This run uses the ASAP7 PDK with modified .lib files. The gates' delay, capacitance and power values were changed, so the results differ from those of the original ASAP7. The other PDK files (.lef, .gds, wire RC) are unchanged.

## config.mk

```make
export PLATFORM = asap7
export DESIGN_NAME = align_shift_pipe
export DESIGN_NICKNAME = d
export VERILOG_FILES = /design/src/rtl/fp_shift_pkg.sv /design/src/rtl/align_shift_stage.sv /design/src/rtl/align_shift_pipe.sv
export SDC_FILE = /design/constraint.sdc
export NUM_CORES = 1
export LEC_CHECK = 0
export BUFFER_PORTS_ARGS = -buffer_cell BUFx2_ASAP7_75t_R
export CAP_MARGIN = 5
export CELL_PAD_IN_SITES_DETAIL_PLACEMENT = 0
export CELL_PAD_IN_SITES_GLOBAL_PLACEMENT = 1
export CORE_ASPECT_RATIO = 0.75
export CORE_MARGIN = 2
export CORE_UTILIZATION = 41
export CORNER = WC
export DETAILED_ROUTE_END_ITERATION = 10
export PLACE_DENSITY_LB_ADDON = 0.15
export SETUP_SLACK_MARGIN = 10.0
export SYNTH_ARGS = -nofsm -noshare
export SYNTH_HDL_FRONTEND = slang
export SYNTH_SLANG_ARGS = --single-unit
export WC_NLDM_LIB_FILES = /design/modified/asap7sc7p5t_AO_RVT_SS_nldm_211120.lib /design/modified/asap7sc7p5t_INVBUF_RVT_SS_nldm_220122.lib /design/modified/asap7sc7p5t_OA_RVT_SS_nldm_211120.lib /design/modified/asap7sc7p5t_SIMPLE_RVT_SS_nldm_211120.lib /design/modified/asap7sc7p5t_SEQ_RVT_SS_nldm_220123.lib
```

## constraint.sdc

```tcl
# times in ps, capacitances in fF
create_clock -name clk -period 540 [get_ports clk]
set_input_delay 108 -clock clk [delete_from_list [all_inputs] [get_ports clk]]
set_output_delay 108 -clock clk [all_outputs]
set_load 1 [all_outputs]
```

## src/rtl/fp_shift_pkg.sv

```systemverilog
// Shared types and defaults for the alignment shifter.
package fp_shift_pkg;
  typedef enum logic {SHIFT_LOGICAL = 1'b0, SHIFT_ARITH = 1'b1} shift_mode_e;

  localparam int DEF_WIDTH  = 24;
  localparam int DEF_STAGES = 5;
  localparam int DEF_SA_W   = 8;

  function automatic logic fill_bit(shift_mode_e mode, logic msb);
    return (mode == SHIFT_ARITH) & msb;
  endfunction
endpackage

```

## src/rtl/align_shift_stage.sv

```systemverilog
// One 2^K right-shift step with guard/round/sticky update, followed by an elastic slot.
module align_shift_stage
  import fp_shift_pkg::*;
#(
  parameter int WIDTH  = DEF_WIDTH,
  parameter int STAGES = DEF_STAGES,
  parameter int TAG_W  = 4,
  parameter int K      = 0
) (
  input  logic                clk,
  input  logic                rst_n,
  input  logic                in_valid,
  output logic                in_ready,
  input  logic [WIDTH+1:0]    in_dp,
  input  logic                in_sticky,
  input  logic                in_fill,
  input  logic [STAGES-1:0]   in_shamt,
  input  logic                in_flush,
  input  logic [TAG_W-1:0]    in_tag,
  output logic                out_valid,
  input  logic                out_ready,
  output logic [WIDTH+1:0]    out_dp,
  output logic                out_sticky,
  output logic                out_fill,
  output logic [STAGES-1:0]   out_shamt,
  output logic                out_flush,
  output logic [TAG_W-1:0]    out_tag
);
  localparam int DW = WIDTH + 2;
  localparam int SH = 1 << K;

  logic              vld_q;
  logic              take;
  logic [DW+SH-1:0]  hi_ext, lo_ext;
  logic [DW-1:0]     dp_nxt;
  logic              sticky_nxt;

  // Flushed beats were fully formed at the input; they just ride through.
  assign take       = in_shamt[K] & ~in_flush;
  assign hi_ext     = {{SH{in_fill}}, in_dp};
  assign lo_ext     = {{SH{1'b0}}, in_dp};
  assign dp_nxt     = take ? hi_ext[DW+SH-1:SH] : in_dp;
  assign sticky_nxt = in_sticky | (take & (|lo_ext[SH-1:0]));

  assign in_ready  = ~vld_q | out_ready;
  assign out_valid = vld_q;

  always_ff @(posedge clk or negedge rst_n) begin
    if (!rst_n)        vld_q <= 1'b0;
    else if (in_ready) vld_q <= in_valid;
  end

  always_ff @(posedge clk) begin
    if (in_ready && in_valid) begin
      out_dp     <= dp_nxt;
      out_sticky <= sticky_nxt;
      out_fill   <= in_fill;
      out_shamt  <= in_shamt;
      out_flush  <= in_flush;
      out_tag    <= in_tag;
    end
  end
endmodule

```

## src/rtl/align_shift_pipe.sv

```systemverilog
// Pipelined right-shift aligner: STAGES barrel steps, valid/ready handshake, G/R/S output.
module align_shift_pipe
  import fp_shift_pkg::*;
#(
  parameter int WIDTH  = DEF_WIDTH,
  parameter int STAGES = DEF_STAGES,
  parameter int SA_W   = DEF_SA_W,
  parameter int TAG_W  = 4
) (
  input  logic              clk,
  input  logic              rst_n,
  input  logic              in_valid,
  output logic              in_ready,
  input  logic [WIDTH-1:0]  in_data,
  input  logic [SA_W-1:0]   in_shamt,
  input  logic              in_mode,
  input  logic [TAG_W-1:0]  in_tag,
  output logic              out_valid,
  input  logic              out_ready,
  output logic [WIDTH-1:0]  out_data,
  output logic              out_guard,
  output logic              out_round,
  output logic              out_sticky,
  output logic [TAG_W-1:0]  out_tag
);
  localparam int DW = WIDTH + 2;

  logic [STAGES:0]              vld_pipe, sticky_p, fill_p, flush_p;
  logic [STAGES:0][DW-1:0]      dp_p;
  logic [STAGES:0][STAGES-1:0]  sa_p;
  logic [STAGES:0][TAG_W-1:0]   tag_p;
  logic [STAGES-1:0]            dn_rdy, up_rdy;
  logic                         flush_in, fill_in;
  logic                         unused_sink;

  generate
    if (SA_W > STAGES) begin : g_flush
      assign flush_in = |in_shamt[SA_W-1:STAGES];
    end else begin : g_noflush
      assign flush_in = 1'b0;
    end
  endgenerate

  assign fill_in     = fill_bit(shift_mode_e'(in_mode), in_data[WIDTH-1]);
  assign vld_pipe[0] = in_valid;
  assign dp_p[0]     = flush_in ? {DW{fill_in}} : {in_data, 2'b00};
  assign sticky_p[0] = flush_in & (|in_data);
  assign fill_p[0]   = fill_in;
  assign flush_p[0]  = flush_in;
  assign sa_p[0]     = in_shamt[STAGES-1:0];
  assign tag_p[0]    = in_tag;

  // Slot i may advance iff out_ready or some later slot has a hole; flattening the
  // ready chain this way keeps it free of any self-referencing combinational vector.
  genvar i;
  generate
    for (i = 0; i < STAGES; i++) begin : g_stage
      if (i == STAGES - 1) begin : g_last
        assign dn_rdy[i] = out_ready;
      end else begin : g_mid
        assign dn_rdy[i] = out_ready | ~(&vld_pipe[STAGES:i+2]);
      end

      align_shift_stage #(
        .WIDTH(WIDTH), .STAGES(STAGES), .TAG_W(TAG_W), .K(STAGES - 1 - i)
      ) u_stage (
        .clk       (clk),
        .rst_n     (rst_n),
        .in_valid  (vld_pipe[i]),
        .in_ready  (up_rdy[i]),
        .in_dp     (dp_p[i]),
        .in_sticky (sticky_p[i]),
        .in_fill   (fill_p[i]),
        .in_shamt  (sa_p[i]),
        .in_flush  (flush_p[i]),
        .in_tag    (tag_p[i]),
        .out_valid (vld_pipe[i+1]),
        .out_ready (dn_rdy[i]),
        .out_dp    (dp_p[i+1]),
        .out_sticky(sticky_p[i+1]),
        .out_fill  (fill_p[i+1]),
        .out_shamt (sa_p[i+1]),
        .out_flush (flush_p[i+1]),
        .out_tag   (tag_p[i+1])
      );
    end
  endgenerate

  assign in_ready   = rst_n & up_rdy[0];
  assign out_valid  = vld_pipe[STAGES];
  assign out_data   = dp_p[STAGES][DW-1:2];
  assign out_guard  = dp_p[STAGES][1];
  assign out_round  = dp_p[STAGES][0];
  assign out_sticky = sticky_p[STAGES];
  assign out_tag    = tag_p[STAGES];

  assign unused_sink = ^{up_rdy, fill_p[STAGES], flush_p[STAGES], sa_p[STAGES]};
endmodule
```

## asap7_excerpts/config.mk

```make
# Some lines of asap7/config.mk
# The design's config.mk overrides what is set with ?=.
export DONT_USE_CELLS          = *x1p*_ASAP7* *xp*_ASAP7*
export DONT_USE_CELLS          += SDF* ICG*
export IO_PLACER_H             ?= M4
export IO_PLACER_V             ?= M5
export PLACE_DENSITY ?= 0.60
export MIN_ROUTING_LAYER       ?= M2
export MIN_CLK_ROUTING_LAYER   ?= M4
export MAX_ROUTING_LAYER       ?= M7
```

## asap7_excerpts/tech.lef

```lef
# Some lines of asap7/lef/asap7_tech_1x_201209.lef
LAYER M1
  TYPE ROUTING ;
  DIRECTION VERTICAL ;
  PITCH 0.036 ;
  WIDTH 0.018 ;
END M1
LAYER M2
  TYPE ROUTING ;
  DIRECTION HORIZONTAL ;
  WIDTH 0.018 ;
  PITCH 0.045 0.036 ;
END M2
LAYER M3
  TYPE ROUTING ;
  DIRECTION VERTICAL ;
  PITCH 0.036 ;
  WIDTH 0.018 ;
END M3
LAYER M4
  TYPE ROUTING ;
  DIRECTION HORIZONTAL ;
  PITCH 0.048 ;
  WIDTH 0.024 ;
END M4
LAYER M5
  TYPE ROUTING ;
  DIRECTION VERTICAL ;
  PITCH 0.048 ;
  WIDTH 0.024 ;
END M5
LAYER M6
  TYPE ROUTING ;
  DIRECTION HORIZONTAL ;
  PITCH 0.064 ;
  WIDTH 0.032 ;
END M6
LAYER M7
  TYPE ROUTING ;
  DIRECTION VERTICAL ;
  PITCH 0.064 ;
  WIDTH 0.032 ;
  TYPE ROUTING ;
  DIRECTION VERTICAL ;
END M7
# Some lines of asap7/lef/asap7sc7p5t_28_R_1x_220121a.lef
SITE asap7sc7p5t
  CLASS CORE ;
  SIZE 0.054 BY 0.270 ;
END asap7sc7p5t
```

## asap7_excerpts/setRC.tcl

```tcl
# Some lines of asap7/setRC.tcl
# kohm/um and fF/um, for estimates until the routed wires are extracted.
set_layer_rc -layer M2 -resistance 4.62311E-02 -capacitance 1.84542E-01
set_layer_rc -layer M3 -resistance 3.63251E-02 -capacitance 1.53955E-01
set_layer_rc -layer M4 -resistance 2.03083E-02 -capacitance 1.89434E-01
set_layer_rc -layer M5 -resistance 1.93005E-02 -capacitance 1.71593E-01
set_layer_rc -layer M6 -resistance 1.18619E-02 -capacitance 1.76146E-01
set_layer_rc -layer M7 -resistance 1.25311E-02 -capacitance 1.47030E-01
set_wire_rc -signal -resistance 3.23151E-02 -capacitance 1.73323E-01
set_wire_rc -clock -resistance 5.13971E-02 -capacitance 1.44549E-01
```

## asap7_excerpts/modified/cells.lib

```liberty
/* modified .lib: these are not the original PDK's values */
/* Excerpt of the modified library that the flow read. It holds, for a selection of cell families,
   the type with the most total area after synthesis (run 1). Some cells of the worst setup path
   after layout (run 1) are included. Some of that path's arcs have their delay table, with only the
   index points near the path's slews and loads. The other tables are samples, cut to their first
   index points. All files have the units and conditions of the first. Everything else is left out.
   */
/* /design/modified/asap7sc7p5t_AO_RVT_SS_nldm_211120.lib (modified) */
library (asap7sc7p5t_AO_RVT_SS_nldm_211120) {
  delay_model : table_lookup;
  capacitive_load_unit (1,ff);
  leakage_power_unit : "1pW";
  time_unit : "1ps";
  voltage_unit : "1V";
  nom_voltage : 0.63;
  lu_table_template (delay_template_7x7_x1) {
    variable_1 : input_net_transition;
    variable_2 : total_output_net_capacitance;
  }
  power_lut_template (power_template_7x7_x1) {
    variable_1 : input_transition_time;
    variable_2 : total_output_net_capacitance;
  }
  cell (AO21x1_ASAP7_75t_R) {
    area : 0.08748;
    leakage_power () {
      value : 4690.98;
    }
    pin (Y) {
      direction : output;
      function : "(A1 * A2) + (B)";
      timing () {
        related_pin : "A1";
        timing_sense : positive_unate;
        timing_type : combinational;
        cell_rise (delay_template_7x7_x1) {
          index_1 ("5, 10");
          index_2 ("0.72, 1.44");
          values ( \
            "17.4166, 21.1227", \
            "18.3078, 22.0162" \
          );
        }
      }
      internal_power () {
        related_pin : "B";
        when : "(!A1 * !A2)";
        rise_power (power_template_7x7_x1) {
          index_1 ("5, 10");
          index_2 ("0.72, 1.44, 2.88");
          values ( \
            "0.0974295, 0.100626, 0.103068", \
            "0.0946073, 0.0979271, 0.100601" \
          );
        }
      }
    }
    pin (A1) {
      direction : input;
      capacitance : 0.756324;
      rise_capacitance : 0.756324;
      fall_capacitance : 0.745378;
    }
    pin (A2) {
      direction : input;
      capacitance : 0.77653;
      rise_capacitance : 0.776181;
      fall_capacitance : 0.77653;
    }
    pin (B) {
      direction : input;
      capacitance : 0.777837;
      rise_capacitance : 0.772251;
      fall_capacitance : 0.777837;
    }
  }
}
/* /design/modified/asap7sc7p5t_INVBUF_RVT_SS_nldm_220122.lib (modified) */
library (asap7sc7p5t_INVBUF_RVT_SS_nldm_211120) {
  lu_table_template (delay_template_7x7_x1) {
    variable_1 : input_net_transition;
    variable_2 : total_output_net_capacitance;
  }
  cell (BUFx2_ASAP7_75t_R) {
    area : 0.0729;
    leakage_power () {
      value : 3243.75;
    }
    pin (Y) {
      direction : output;
      function : "A";
    }
    pin (A) {
      direction : input;
      capacitance : 0.562215;
      rise_capacitance : 0.562215;
      fall_capacitance : 0.562076;
    }
  }
  cell (BUFx6f_ASAP7_75t_R) {
    area : 0.1458;
    pin (Y) {
      direction : output;
      function : "A";
      timing () {
        related_pin : "A";
        timing_sense : positive_unate;
        timing_type : combinational;
        cell_fall (delay_template_7x7_x1) {
          index_1 ("10, 20");
          index_2 ("2.88, 5.76, 11.52");
          values ( \
            "31.6564, 35.8039, 42.7835", \
            "36.0102, 40.2406, 47.2976" \
          );
        }
      }
    }
    pin (A) {
      direction : input;
      capacitance : 1.24236;
      rise_capacitance : 1.24236;
      fall_capacitance : 1.241;
    }
  }
  cell (INVx1_ASAP7_75t_R) {
    area : 0.04374;
    leakage_power () {
      value : 1378.96;
    }
    pin (Y) {
      direction : output;
      function : "!A";
      timing () {
        related_pin : "A";
        timing_sense : negative_unate;
        timing_type : combinational;
        cell_rise (delay_template_7x7_x1) {
          index_1 ("5, 10, 20");
          index_2 ("0.72, 1.44");
          values ( \
            "11.1284, 16.3781", \
            "13.1102, 18.3961", \
            "17.0352, 22.4323" \
          );
        }
      }
    }
    pin (A) {
      direction : input;
      capacitance : 0.735033;
      rise_capacitance : 0.735033;
      fall_capacitance : 0.734202;
    }
  }
}
/* /design/modified/asap7sc7p5t_OA_RVT_SS_nldm_211120.lib (modified) */
library (asap7sc7p5t_OA_RVT_SS_nldm_211120) {
  lu_table_template (delay_template_7x7_x1) {
    variable_1 : input_net_transition;
    variable_2 : total_output_net_capacitance;
  }
  power_lut_template (power_template_7x7_x1) {
    variable_1 : input_transition_time;
    variable_2 : total_output_net_capacitance;
  }
  cell (OA211x2_ASAP7_75t_R) {
    area : 0.11664;
    leakage_power () {
      value : 4175.18;
    }
    pin (Y) {
      direction : output;
      function : "(A1 * B * C) + (A2 * B * C)";
      internal_power () {
        related_pin : "C";
        when : "(!A1 * A2 * B)";
        rise_power (power_template_7x7_x1) {
          index_1 ("5, 10");
          index_2 ("1.44, 2.88, 5.76");
          values ( \
            "0.151414, 0.155382, 0.161024", \
            "0.150702, 0.154682, 0.160376" \
          );
        }
      }
    }
    pin (A1) {
      direction : input;
      capacitance : 0.592799;
      rise_capacitance : 0.589571;
      fall_capacitance : 0.592799;
    }
    pin (A2) {
      direction : input;
      capacitance : 0.630638;
      rise_capacitance : 0.630638;
      fall_capacitance : 0.630048;
    }
    pin (B) {
      direction : input;
      capacitance : 0.478074;
      rise_capacitance : 0.478074;
      fall_capacitance : 0.471515;
    }
    pin (C) {
      direction : input;
      capacitance : 0.491454;
      rise_capacitance : 0.491454;
      fall_capacitance : 0.482432;
    }
  }
  cell (OA21x2_ASAP7_75t_R) {
    area : 0.10206;
    pin (Y) {
      direction : output;
      function : "(A1 * B) + (A2 * B)";
      timing () {
        related_pin : "A2";
        timing_sense : positive_unate;
        timing_type : combinational;
        cell_fall (delay_template_7x7_x1) {
          index_1 ("20, 40, 80");
          index_2 ("1.44, 2.88");
          values ( \
            "34.2101, 38.7144", \
            "39.4818, 43.9635", \
            "48.3051, 52.9552" \
          );
        }
      }
    }
    pin (A1) {
      direction : input;
      capacitance : 0.672037;
      rise_capacitance : 0.665914;
      fall_capacitance : 0.672037;
    }
    pin (A2) {
      direction : input;
      capacitance : 0.71123;
      rise_capacitance : 0.71123;
      fall_capacitance : 0.71021;
    }
    pin (B) {
      direction : input;
      capacitance : 0.696406;
      rise_capacitance : 0.696406;
      fall_capacitance : 0.688467;
    }
  }
}
/* /design/modified/asap7sc7p5t_SIMPLE_RVT_SS_nldm_211120.lib (modified) */
library (asap7sc7p5t_SIMPLE_RVT_SS_nldm_211120) {
  lu_table_template (delay_template_7x7_x1) {
    variable_1 : input_net_transition;
    variable_2 : total_output_net_capacitance;
  }
  cell (AND3x1_ASAP7_75t_R) {
    area : 0.08748;
    leakage_power () {
      value : 3980.59;
    }
    pin (Y) {
      direction : output;
      function : "(A * B * C)";
      timing () {
        related_pin : "A";
        timing_sense : positive_unate;
        timing_type : combinational;
        cell_rise (delay_template_7x7_x1) {
          index_1 ("5, 10");
          index_2 ("0.72, 1.44, 2.88");
          values ( \
            "26.8613, 31.7477, 40.225", \
            "27.8752, 32.7329, 41.2344" \
          );
        }
      }
    }
    pin (A) {
      direction : input;
      capacitance : 0.839462;
      rise_capacitance : 0.83698;
      fall_capacitance : 0.839462;
    }
    pin (B) {
      direction : input;
      capacitance : 0.782033;
      rise_capacitance : 0.782033;
      fall_capacitance : 0.768036;
    }
    pin (C) {
      direction : input;
      capacitance : 0.780825;
      rise_capacitance : 0.780825;
      fall_capacitance : 0.764122;
    }
  }
  cell (NAND2x1_ASAP7_75t_R) {
    area : 0.08748;
    leakage_power () {
      value : 1662.44;
    }
    pin (Y) {
      direction : output;
      function : "(!A) + (!B)";
      timing () {
        related_pin : "A";
        timing_sense : negative_unate;
        timing_type : combinational;
        cell_rise (delay_template_7x7_x1) {
          index_1 ("5, 10, 20");
          index_2 ("0.72, 1.44");
          values ( \
            "11.1712, 14.7134", \
            "12.3983, 15.9709", \
            "15.0384, 18.5894" \
          );
        }
      }
    }
    pin (A) {
      direction : input;
      capacitance : 1.14687;
      rise_capacitance : 1.14687;
      fall_capacitance : 1.1066;
    }
    pin (B) {
      direction : input;
      capacitance : 1.14631;
      rise_capacitance : 1.1462;
      fall_capacitance : 1.14631;
    }
  }
  cell (NOR2x1_ASAP7_75t_R) {
    area : 0.08748;
    leakage_power () {
      value : 3367.8;
    }
    pin (Y) {
      direction : output;
      function : "(!A * !B)";
      timing () {
        related_pin : "A";
        timing_sense : negative_unate;
        timing_type : combinational;
        cell_rise (delay_template_7x7_x1) {
          index_1 ("5, 10");
          index_2 ("0.72, 1.44");
          values ( \
            "10.1796, 13.5742", \
            "11.3711, 14.7908" \
          );
        }
      }
    }
    pin (A) {
      direction : input;
      capacitance : 1.15645;
      rise_capacitance : 1.1231;
      fall_capacitance : 1.15645;
    }
    pin (B) {
      direction : input;
      capacitance : 1.17545;
      rise_capacitance : 1.17545;
      fall_capacitance : 1.17334;
    }
  }
  cell (OR4x1_ASAP7_75t_R) {
    area : 0.10206;
    leakage_power () {
      value : 2076.23;
    }
    pin (Y) {
      direction : output;
      function : "(A) + (B) + (C) + (D)";
    }
    pin (A) {
      direction : input;
      capacitance : 0.742344;
      rise_capacitance : 0.742344;
      fall_capacitance : 0.738568;
    }
    pin (B) {
      direction : input;
      capacitance : 0.683239;
      rise_capacitance : 0.674665;
      fall_capacitance : 0.683239;
    }
    pin (C) {
      direction : input;
      capacitance : 0.677843;
      rise_capacitance : 0.667249;
      fall_capacitance : 0.677843;
    }
    pin (D) {
      direction : input;
      capacitance : 0.703428;
      rise_capacitance : 0.69049;
      fall_capacitance : 0.703428;
    }
  }
  cell (OR5x1_ASAP7_75t_R) {
    area : 0.11664;
    pin (Y) {
      direction : output;
      function : "(A) + (B) + (C) + (D) + (E)";
      timing () {
        related_pin : "D";
        timing_sense : positive_unate;
        timing_type : combinational;
        cell_fall (delay_template_7x7_x1) {
          index_1 ("20, 40");
          index_2 ("0.72, 1.44, 2.88, 5.76");
          values ( \
            "90.7767, 99.6332, 113.62, 136.194", \
            "94.8914, 103.741, 117.718, 140.306" \
          );
        }
      }
    }
    pin (A) {
      direction : input;
      capacitance : 0.647298;
      rise_capacitance : 0.647298;
      fall_capacitance : 0.644508;
    }
    pin (B) {
      direction : input;
      capacitance : 0.58255;
      rise_capacitance : 0.574194;
      fall_capacitance : 0.58255;
    }
    pin (C) {
      direction : input;
      capacitance : 0.58048;
      rise_capacitance : 0.569602;
      fall_capacitance : 0.58048;
    }
    pin (D) {
      direction : input;
      capacitance : 0.582195;
      rise_capacitance : 0.569382;
      fall_capacitance : 0.582195;
    }
    pin (E) {
      direction : input;
      capacitance : 0.632038;
      rise_capacitance : 0.617899;
      fall_capacitance : 0.632038;
    }
  }
  cell (TIEHIx1_ASAP7_75t_R) {
    area : 0.04374;
    leakage_power () {
      value : 3.23885;
    }
    pin (H) {
      direction : output;
      function : "1";
    }
  }
}
/* /design/modified/asap7sc7p5t_SEQ_RVT_SS_nldm_220123.lib (modified) */
library (asap7sc7p5t_SEQ_RVT_SS_nldm_220123) {
  lu_table_template (delay_template_7x7) {
    variable_1 : input_net_transition;
    variable_2 : total_output_net_capacitance;
  }
  power_lut_template (passive_power_template_7x1) {
    variable_1 : input_transition_time;
  }
  cell (DFFASRHQNx1_ASAP7_75t_R) {
    area : 0.37908;
    pin (QN) {
      direction : output;
      function : "IQN";
      timing () {
        related_pin : "CLK";
        timing_sense : non_unate;
        timing_type : rising_edge;
        cell_fall (delay_template_7x7) {
          index_1 ("20, 40, 80");
          index_2 ("0.72, 1.44");
          values ( \
            "58.3977, 64.7562", \
            "63.0933, 69.4511", \
            "70.584, 76.9665" \
          );
        }
      }
    }
    pin (CLK) {
      direction : input;
      capacitance : 0.442662;
      rise_capacitance : 0.442662;
      fall_capacitance : 0.442064;
    }
    pin (D) {
      direction : input;
      capacitance : 0.538367;
      rise_capacitance : 0.538367;
      fall_capacitance : 0.532127;
    }
    pin (RESETN) {
      direction : input;
      capacitance : 0.718106;
      rise_capacitance : 0.718106;
      fall_capacitance : 0.715087;
    }
    pin (SETN) {
      direction : input;
      capacitance : 1.04694;
      rise_capacitance : 1.04694;
      fall_capacitance : 1.04642;
    }
    ff (IQN,IQNN) {
      clear : "!SETN";
      clocked_on : "CLK";
      next_state : "!D";
      preset : "!RESETN";
    }
  }
  cell (DFFHQNx1_ASAP7_75t_R) {
    area : 0.2916;
    leakage_power () {
      value : 7461.33;
    }
    pin (QN) {
      direction : output;
      function : "IQN";
    }
    pin (CLK) {
      direction : input;
      capacitance : 0.455571;
      rise_capacitance : 0.455498;
      fall_capacitance : 0.455571;
      internal_power () {
        when : "(!D * !QN)";
        fall_power (passive_power_template_7x1) {
          index_1 ("5, 10");
          values ( \
            "0.410685, 0.408771" \
          );
        }
      }
    }
    pin (D) {
      direction : input;
      capacitance : 0.535221;
      rise_capacitance : 0.535221;
      fall_capacitance : 0.52903;
    }
    ff (IQN,IQNN) {
      clocked_on : "CLK";
      next_state : "!D";
    }
  }
}
```

(results with the modified .lib)
# Use of the excerpt's cells after synthesis (run 1)
# synth_cells_by_type
cell	count	total_area_um2
DFFHQNx1	173	50.447
AO21x1	187	16.359
OA211x2	88	10.264
INVx1	147	6.430
BUFx2	75	5.468
AND3x1	49	4.287
DFFASRHQNx1	5	1.895
NAND2x1	16	1.400
OA21x2	12	1.225
BUFx6f	7	1.021
NOR2x1	11	0.962
OR4x1	8	0.816
OR5x1	1	0.117
TIEHIx1	1	0.044
types not in the excerpt (15)	142	18.283
total	922	119.017

# Slew, load and delay along the final worst setup path (run 1)
# Loads are pin plus wire capacitance. Wire resistance can move a delay away from a plain table lookup.
# layout_launch
kind	register to output
launch_clk_at_ps	168.3
# layout_path_arcs
cell	pins	edge_in_out	input_wire_delay_ps	input_slew_ps	load_cap_fF	cell_delay_ps	t_out_ps
DFFASRHQNx1	CLK->QN	rise->fall	0.0	32.7	1.30	66.5	234.8
OR5x1	D->Y	fall->fall	0.1	28.9	1.82	105.0	339.9
OA21x2	A2->Y	fall->fall	0.3	48.3	1.40	41.1	381.4
BUFx6f	A->Y	fall->fall	0.1	15.9	1.20	31.7	413.2
# layout_path_end
arrival_time_ps	413.3
required_ps	432.0
setup_slack_ps	18.7

(results with the modified .lib)
==> results of run 1 <==
-- what timing repair did --
item,4_1_cts,5_1_grt
hold buffers,14,9
gates resized for setup,2,0
pin swaps,1,1
hold endpoints to repair,15,9
setup endpoints to repair,1,1
setup buffers,6,1
-- path summary, 6_finish.rpt --
path                                              endpoint  depth (start not counted)
min                        g_stage[0].u_stage.out_shamt[0]                          3
max reg2reg                  g_stage[1].u_stage.out_dp[13]                          7
min reg2reg                  g_stage[3].u_stage.out_sticky                          1
min in group asynchronous     g_stage[4].u_stage.out_valid                          3
max in group asynchronous     g_stage[0].u_stage.out_valid                          3
max                                               in_ready                          3
-- final cells by class --
cell class	count	area, um2
fillers	1482	155
multi-input cells	501	52.4
flip-flops and latches	178	52.3
repair buffers	131	10.9
inverters	147	6.47
clock buffers	24	4.83
well taps	108	3.15
clock inverters	8	0.598
tie cells	5	0.219
-- flip-flops by register name, indices dropped and copies added (netlist names) --
name and flops:
g_stage.u_stage.out_shamt 10, g_stage.u_stage.out_flush 4, g_stage.u_stage.out_dp 130, g_stage.u_stage.out_sticky 5
g_stage.u_stage.out_valid 5, g_stage.u_stage.out_tag 20, g_stage.u_stage.out_fill 4
-- cells by family (layout without fill, tap and decap cells) --
family                 after synthesis  after routing  synth area share
AO/OA/AOI/OAI                      381            381             0.349
buffers and inverters              242            310             0.120
flip-flops                         178            178             0.440
AND/OR/NAND/NOR                    120            120            0.0916
other                                1              5          0.000368
-- worst max-delay path, stage by stage (launching register included) --
cell and delay, ps:
DFFASRHQNx1 66, OR5x1 105, OA21x2 41, BUFx6f 32
-- layer usage --
layer	vias to the layer above	wire length, um
M1	3245	-
M2	4367	1130
M3	285	1050
M4	81	141
M5	0	79
M6	0	0
M7	-	0
-- per-stage QoR --
step / setup TNS (ps) / instance area [um2] / std cells / setup WS [ps] / util
after floorplan: 0 / 119 / 926 / 72.3 / -
after global placement: 0 / 123 / 1041 / 43.5 / 0.432
after detailed placement: 0 / 123 / 1041 / 42.3 / 0.432
after CTS: -33.2 / 130 / 1093 / -33.2 / 0.456
after global routing: -3.51 / 131 / 1102 / -3.51 / 0.458
final: 0 / 131 / 1102 / 18.7 / 0.458
-- Yosys cell counts (7+ instances only) --
master,instances
AO21x1,187
DFFHQNx1,173
INVx1,147
OA211x2,88
BUFx2,75
AND3x1,49
AOI211x1,44
AOI21x1,41
AND2x2,22
NAND2x1,16
BUFx3,12
OA21x2,12
NOR2x1,11
OR4x1,8
BUFx6f,7
-- power by group --
part,switching (mW),total (mW),internal [mW]
logic,0.237,0.451,0.212
clock network,0.121,0.231,0.110
registers,0.0660,0.514,0.446
==> flow_summary.yaml, run 1 <==
final_layout:
  area_growth_pct: 10.0
  drive_above_1_share: 0.299
  antenna_cells: 0
  final_common_cell: "AO21x1"
  final_cell_mix: "AO21x1, DFFHQNx1, INVx1, BUFx2, OA211x2"
  nNetsFinal: 1022
synthesis:
  syn_inst: 922
  synthesis.area_um2: 119
  synth.area.top_cells: "DFFHQNx1, AO21x1, OA211x2"
  synth_top_area_share: 0.424
  synth_area_leader_cell: "DFFHQNx1"
  ys_seq_elements: 178
  async_flop_share: 0.0281
  ys_types: 29
  seq_area_frac_synth: 0.440
  syn_avg_cell_area_um2: 0.129
  yosysWarnings: 1
  synth-main-ff-cell: "DFFHQNx1"
power:
  powerDensity_nw_per_um2: 9140
  vdd.ir_drop.worst_mv: 2.75
  p_leak_nw: 3410
  p_total_mw: 1.20
cts:
  htreeDepth: 4
  cts_sinks: 178
  clkLatencyLatePin_ps: 170
  root_buffer: "BUFx4"
  cts_buffers: 17
  cts_tree: "built"
  cts_buffer_depth: 2
  path_clk_slew_ps: 33
floorplan:
  rows: 54
  start_util: 0.416
  core_um2: 286
  io_pins: 74
  die_w_um: 23.7
  die_height_um: 18.8
  dieArea_um2: 444
detailed_routing:
  drtPass1Iterations: 4
  drtAntennaViolNets: 0
  first_iter_violations: 343
  routedWlPerCell_um: 2.17
  via_count: 7978
  routed_wl_mm: 2.40
  vias_per_cell: 7.24
  drcViolationCount: 0
sta:
  slew_headroom: 0.152
  rsz0062_at_grt: "yes"
  final-max-slew-violation-count: 0
  period_needed_ps: 521
  fin_crit_sh: 0.965
  clock.fmax_mhz: 1920
  hold_ws_ps: 9.99
  setup_viol: 0
  finalHoldViolCount: 0
  finClkSkew_ps: 11.8
  worstMarginPinSlew_ps: 271
placement:
  hpwl_mm: 1.75
  io_buffer_count: 73
  gp_congestion: 0.543
worst_setup_path:
  reg2reg_from: "g_stage[2].u_stage.out_valid"
  critPathMaxFanout: 2
  end_kind: "output pin"
  crit_path_start_kind: "register"
  r2r_slack_ps: 30
  arrival_ps: 413
  crit_start: "g_stage[2].u_stage.out_valid"
  required_ps: 432
  worstSetupPathType: "reg -> out"
min_path:
  min_from: "in_shamt[0]"
  hp-class: "in -> reg"
global_route:
  grt_max_degree: 52
  grt_pass1_wl_mm: 3.71
  overflow: 0
  grt_use_m3: 0.112
  use_m2: 0.168
  grt_busiest_layer: "M2"
  grt_use_m4: 0.0199
  grt_pass1_vias: 7153
  grt_use_total: 0.0646
outcome:
  status: "complete, no violations"
run:
  drv_cap: 0
(Power assumes the default switching activity.)
==> run 2, diff against run 1 <==
Settings changed: REMOVE_ABC_BUFFERS set to 1, SETUP_SLACK_MARGIN 10.0 to 20.0.
(results with the modified .lib)
==> run 2 against run 1 <==
  * Clock power up 4%
  * Non-clock buffer count rose by 2
  * Final cell count rose by 0.18%
  * Sequential power decreased by 0.8%
  * Via count decreased by 1.3%
  * Global-route usage fell by 0.14 points
  * Hold slack got worse by 2.1 ps
==> flow_summary.yaml, run 2 (synthesized netlist as in run 1, its figures left out) <==
worst_setup_path:
  crit_path_start_kind: "register"
  required_ps: 432
  r2r_slack_ps: 67
  end_kind: "output pin"
  worstSetupPathType: "reg -> out"
  critPathMaxFanout: 2
  arrival_ps: 411
placement:
  pre_cts_ws_ps: 18.9
  hpwl_mm: 1.71
  dpl-instance-area_um2: 123
  io_buffer_count: 73
  gp_congestion: 0.539
  placed_cells: 1045
floorplan:
  rows: 54
  io_pins: 74
  die_w_um: 23.7
  core_um2: 286
  die_height_um: 18.8
  start_util: 0.416
  dieArea_um2: 444
min_path:
  hp-class: "in -> reg"
sta:
  setup_slack_ps: 20.5
  rsz0062_at_grt: "yes"
  finClkSkew_ps: 12.2
  setup_viol: 0
  finalHoldViolCount: 0
  hold_ws_ps: 7.93
  period_needed_ps: 519
  slew_headroom: 0.176
  fin_crit_sh: 0.962
  clock.fmax_mhz: 1930
  worstMarginPinSlew_ps: 264
  fin_tns_setup_ps: 0
  final-max-slew-violation-count: 0
cts:
  path_clk_slew_ps: 35
  root_buffer: "BUFx4"
  cts_buffer_depth: 2
  clkLatencyLatePin_ps: 171
  cts_sinks: 178
  cts_tree: "built"
  cts_buffers: 17
  htreeDepth: 4
global_route:
  grt_use_m3: 0.110
  grt_use_m4: 0.0193
  grt_use_total: 0.0633
  overflow: 0
  grt_busiest_layer: "M2"
  grt_pass1_vias: 7296
  grt_max_degree: 35
  grt_pass1_wl_mm: 3.71
  use_m2: 0.164
power:
  combPwrFrac: 0.375
  p_leak_nw: 3410
  p_total_mw: 1.20
  p_seq_frac: 0.425
  powerDensity_nw_per_um2: 9160
  switchingPower_uw: 421
  vdd.ir_drop.worst_mv: 2.62
  p_int_uw: 776
  netSwitchingFraction: 0.351
  clkPwrFrac: 0.200
detailed_routing:
  routed_wl_mm: 2.31
  via_count: 7872
  routedWlPerCell_um: 2.10
  drtPass1Iterations: 4
  first_iter_violations: 298
  vias_per_cell: 7.13
  drcViolationCount: 0
  drtAntennaViolNets: 0
run:
  drv_cap: 0
final_layout:
  largest_register_ffs: 130
  area_growth_pct: 10.0
  fill_cells: 1510
  final_cell_mix: "AO21x1, DFFHQNx1, INVx1, BUFx2, OA211x2"
  fin_cells: 1104
  drive_above_1_share: 0.300
  nNetsFinal: 1024
  max_flop_register: "g_stage.u_stage.out_dp"
  antenna_cells: 0
  final_cell_area_um2: 131
  final_common_cell: "AO21x1"
  top_regs: "g_stage.u_stage.out_dp: 130 flops, g_stage.u_stage.out_tag: 20 flops, g_stage.u_stage.out_shamt: 10 flops"
  postLayoutCoreUtil: 0.458
outcome:
  status: "complete, no violations"
run 2: routing by layer:
| layer | routed length, um | up-vias | share of wire |
|---|---|---|---|
| M7 | 0 | - | 0 |
| M6 | 0 | 0 | 0 |
| M5 | 93 | 0 | 0.040 |
| M4 | 111 | 74 | 0.048 |
| M3 | 1010 | 247 | 0.44 |
| M2 | 1100 | 4302 | 0.47 |
| M1 | - | 3249 | - |
run 2: final cells by class:
cell class                      count  area (um2)  share of cell area
Tie cell                            5       0.219             0.00167
Clock inverter                      6       0.481             0.00367
Timing Repair Buffer              133        10.6              0.0812
Inverter                          147        6.47              0.0494
Multi-Input combinational cell    501        52.4               0.400
Clock buffer                       26        5.28              0.0403
Tap cell                          108        3.15              0.0240
Sequential cell                   178        52.3               0.400
run 2: repair_timing:
| action | 4_1_cts | 5_1_grt |
|---|---|---|
| hold buffers | 11 | 11 |
| hold endpoints to repair | 14 | 11 |
| setup buffers | 4 | 1 |
| pin swaps | 1 | 1 |
| endpoints found under the setup margin | 1 | 1 |
| resized for setup | 2 | 0 |
run 2: final timing paths:
kind,startpoint,endpoint,cells past startpoint
max,g_stage[3].u_stage.out_valid,in_ready,3
min,in_data[10],g_stage[0].u_stage.out_dp[12],4
max reg2reg,g_stage[3].u_stage.out_valid,g_stage[2].u_stage.out_dp[2],7
min reg2reg,g_stage[3].u_stage.out_sticky,g_stage[3].u_stage.out_sticky,1
max in group asynchronous,rst_n,g_stage[2].u_stage.out_valid,3
min in group asynchronous,rst_n,g_stage[0].u_stage.out_valid,3
run 2: power by group through the flow:
stage	registers (mW)	logic (mW)	clock network, mW
floorplan	0.524	0.368	0
global placement	0.525	0.449	0
detailed placement	0.524	0.449	0
CTS	0.512	0.454	0.244
global route	0.517	0.479	0.254
finish	0.510	0.450	0.240
run 2: critical path: stages (launching register included):
cell         delay [ps]
DFFASRHQNx1          66
OR5x1               103
OA21x2               41
BUFx6f               32
==> run 3, diff against run 2 <==
Settings changed: ABC_AREA set to 1, SETUP_SLACK_MARGIN 20.0 to 40.0.
(results with the modified .lib)
==> run 3 against run 2 <==
  * Core utilization increased by 0.094 points
  * Final area rose by 4.0%
  * Combinational power increased by 23%
  * Non-clock buffer count decreased by 5
  * Clock skew rose by 0.12 ps
  * Sequential power grew 18%
  * Worst setup slack better by 43 ps
  * Critical endpoint unchanged
==> flow_summary.yaml, run 3 <==
sta:
  fin_crit_sh: 0.882
  rsz0062_at_grt: "no"
  setup_viol: 0
  clock.fmax_mhz: 2100
  finalHoldViolCount: 0
  worstMarginPinSlew_ps: 263
  final-max-slew-violation-count: 0
  finClkSkew_ps: 12.3
  period_needed_ps: 476
  setup_slack_ps: 63.5
  slew_headroom: 0.179
global_route:
  grt_pass1_vias: 7413
  grt_pass1_wl_mm: 3.75
  grt_max_degree: 63
  overflow: 0
  grt_use_total: 0.0622
synthesis:
  syn_avg_cell_area_um2: 0.124
  async_flop_share: 0.0281
  syn_inst: 996
  ys_seq_elements: 178
  synth_area_leader_cell: "DFFHQNx1"
  synth-main-ff-cell: "DFFHQNx1"
  synth.area.top_cells: "DFFHQNx1, AO21x1, NOR2x1"
  seq_area_frac_synth: 0.422
  synthesis.area_um2: 124
  synthMostInstantiatedCell: "AO21x1"
  yosysWarnings: 1
  synth_top_area_share: 0.407
  ys_types: 28
  yosys-top-cells-count: "AO21x1, NOR2x1, DFFHQNx1"
detailed_routing:
  drtPass1Iterations: 2
  vias_per_cell: 6.79
  drcViolationCount: 0
  drtAntennaViolNets: 0
  drt-m2-wl_mm: 1.13
  routedWlPerCell_um: 1.96
  wl_m3_mm: 1.00
  routed.top_layer: "M5"
  wl_m4_um: 118
  first_iter_violations: 246
  via_count: 8059
  routed_wl_mm: 2.33
power:
  combPwrFrac: 0.400
  powerDensity_nw_per_um2: 10100
  p_leak_nw: 3680
  p_seq_frac: 0.436
  switchingPower_uw: 562
  vdd.ir_drop.worst_mv: 3.85
  p_int_uw: 816
  clkPwrFrac: 0.164
  netSwitchingFraction: 0.407
final_layout:
  top_regs: "g_stage.u_stage.out_dp: 130 flops, g_stage.u_stage.out_tag: 20 flops, g_stage.u_stage.out_shamt: 10 flops"
  drive_above_1_share: 0.215
  largest_register_ffs: 130
  final_common_cell: "AO21x1"
  nNetsFinal: 1105
  final_cell_mix: "AO21x1, NOR2x1, DFFHQNx1, BUFx2, INVx1"
  max_flop_register: "g_stage.u_stage.out_dp"
  area_growth_pct: 9.95
  antenna_cells: 0
  final_cell_area_um2: 136
worst_setup_path:
  crit_path_start_kind: "register"
  required_ps: 432
  arrival_ps: 368
  critPathMaxFanout: 5
  end_kind: "output pin"
  worstSetupPathType: "reg -> out"
cts:
  root_buffer: "BUFx4"
  clkLatencyLatePin_ps: 174
  htreeDepth: 4
  cts_tree: "built"
  cts_buffer_depth: 2
  path_clk_slew_ps: 35
  cts_sinks: 178
  cts_buffers: 17
placement:
  pre_cts_ws_ps: 59.4
  gp_congestion: 0.544
  hpwl_mm: 1.75
  dpl-instance-area_um2: 129
  io_buffer_count: 73
floorplan:
  rows: 55
  core_um2: 297
  die_w_um: 24.1
  start_util: 0.418
  dieArea_um2: 459
  die_height_um: 19.1
  io_pins: 74
min_path:
  hp-class: "in -> reg"
run:
  drv_cap: 0
outcome:
  status: "complete, no violations"
run 3: worst max-delay path: stages (launching register included):
cell and delay (ps):
DFFASRHQNx1 84, NOR3x2 24, NAND3x2 18, OA21x2 32, BUFx2 37
run 3: layout make-up:
class,count,area [um2]
clock buffers,18,3.63
well taps,110,3.21
fillers,1598,160
flip-flops and latches,178,52.3
repair buffers,128,10.3
tie cells,5,0.219
multi-input cells,623,60.0
inverters,111,5.06
clock inverters,14,1.49
run 3: cells by family after synthesis:
kind of cell	share of synthesized area
compound gates	0.308
flops	0.422
other cells	0.000353
buf+inv	0.0930
simple gates	0.177
run 3: routing by layer:
| metal | global-route usage | up-vias |
|---|---|---|
| M1 | - | 3369 |
| M2 | 0.159 | 4376 |
| M3 | 0.108 | 243 |
| M4 | 0.0198 | 71 |
| M5 | 0.0190 | 0 |
| M6 | 0 | 0 |
| M7 | 0 | - |
run 3: path summary, 6_finish.rpt:
kind                                          startpoint                            end  slack (ps)  depth (start not counted)
min in group asynchronous                          rst_n   g_stage[0].u_stage.out_valid          40                          4
hold / removal                                in_data[9]  g_stage[0].u_stage.out_dp[11]          13                          4
max in group asynchronous                          rst_n   g_stage[2].u_stage.out_valid         464                          4
setup reg to reg            g_stage[4].u_stage.out_valid  g_stage[1].u_stage.out_dp[22]         139                          7
setup / recovery            g_stage[4].u_stage.out_valid                       in_ready          64                          4
hold reg to reg            g_stage[4].u_stage.out_dp[21]  g_stage[4].u_stage.out_dp[21]          54                          1
run 3: what timing repair did:
action                                  4_1_cts  5_1_grt
resized for setup                             2        1
hold buffers                                 20        4
setup buffers                                 4        5
hold endpoints to repair                     15        6
endpoints found under the setup margin        1        2
pin swaps                                     0        1
run 3: stage by stage:
stage	setup TNS, ps	utilization	total power, mW	cells	hold WS, ps
after floorplan	-7186	-	1.07	917	53.2
after global placement	0	0.434	1.17	1122	54.5
after detailed placement	0	0.434	1.17	1122	54.7
after CTS	0	0.457	1.39	1178	0.154
after global routing	0	0.459	1.44	1187	2.45
final	0	0.459	1.38	1187	13.3
run 3: power by group through the flow:
stage	Combinational (mW)	Clock [mW]	Sequential [mW]
floorplan	0.466	0	0.609
global placement	0.550	0	0.618
detailed placement	0.551	0	0.617
CTS	0.556	0.230	0.605
global route	0.586	0.241	0.612
finish	0.553	0.226	0.602
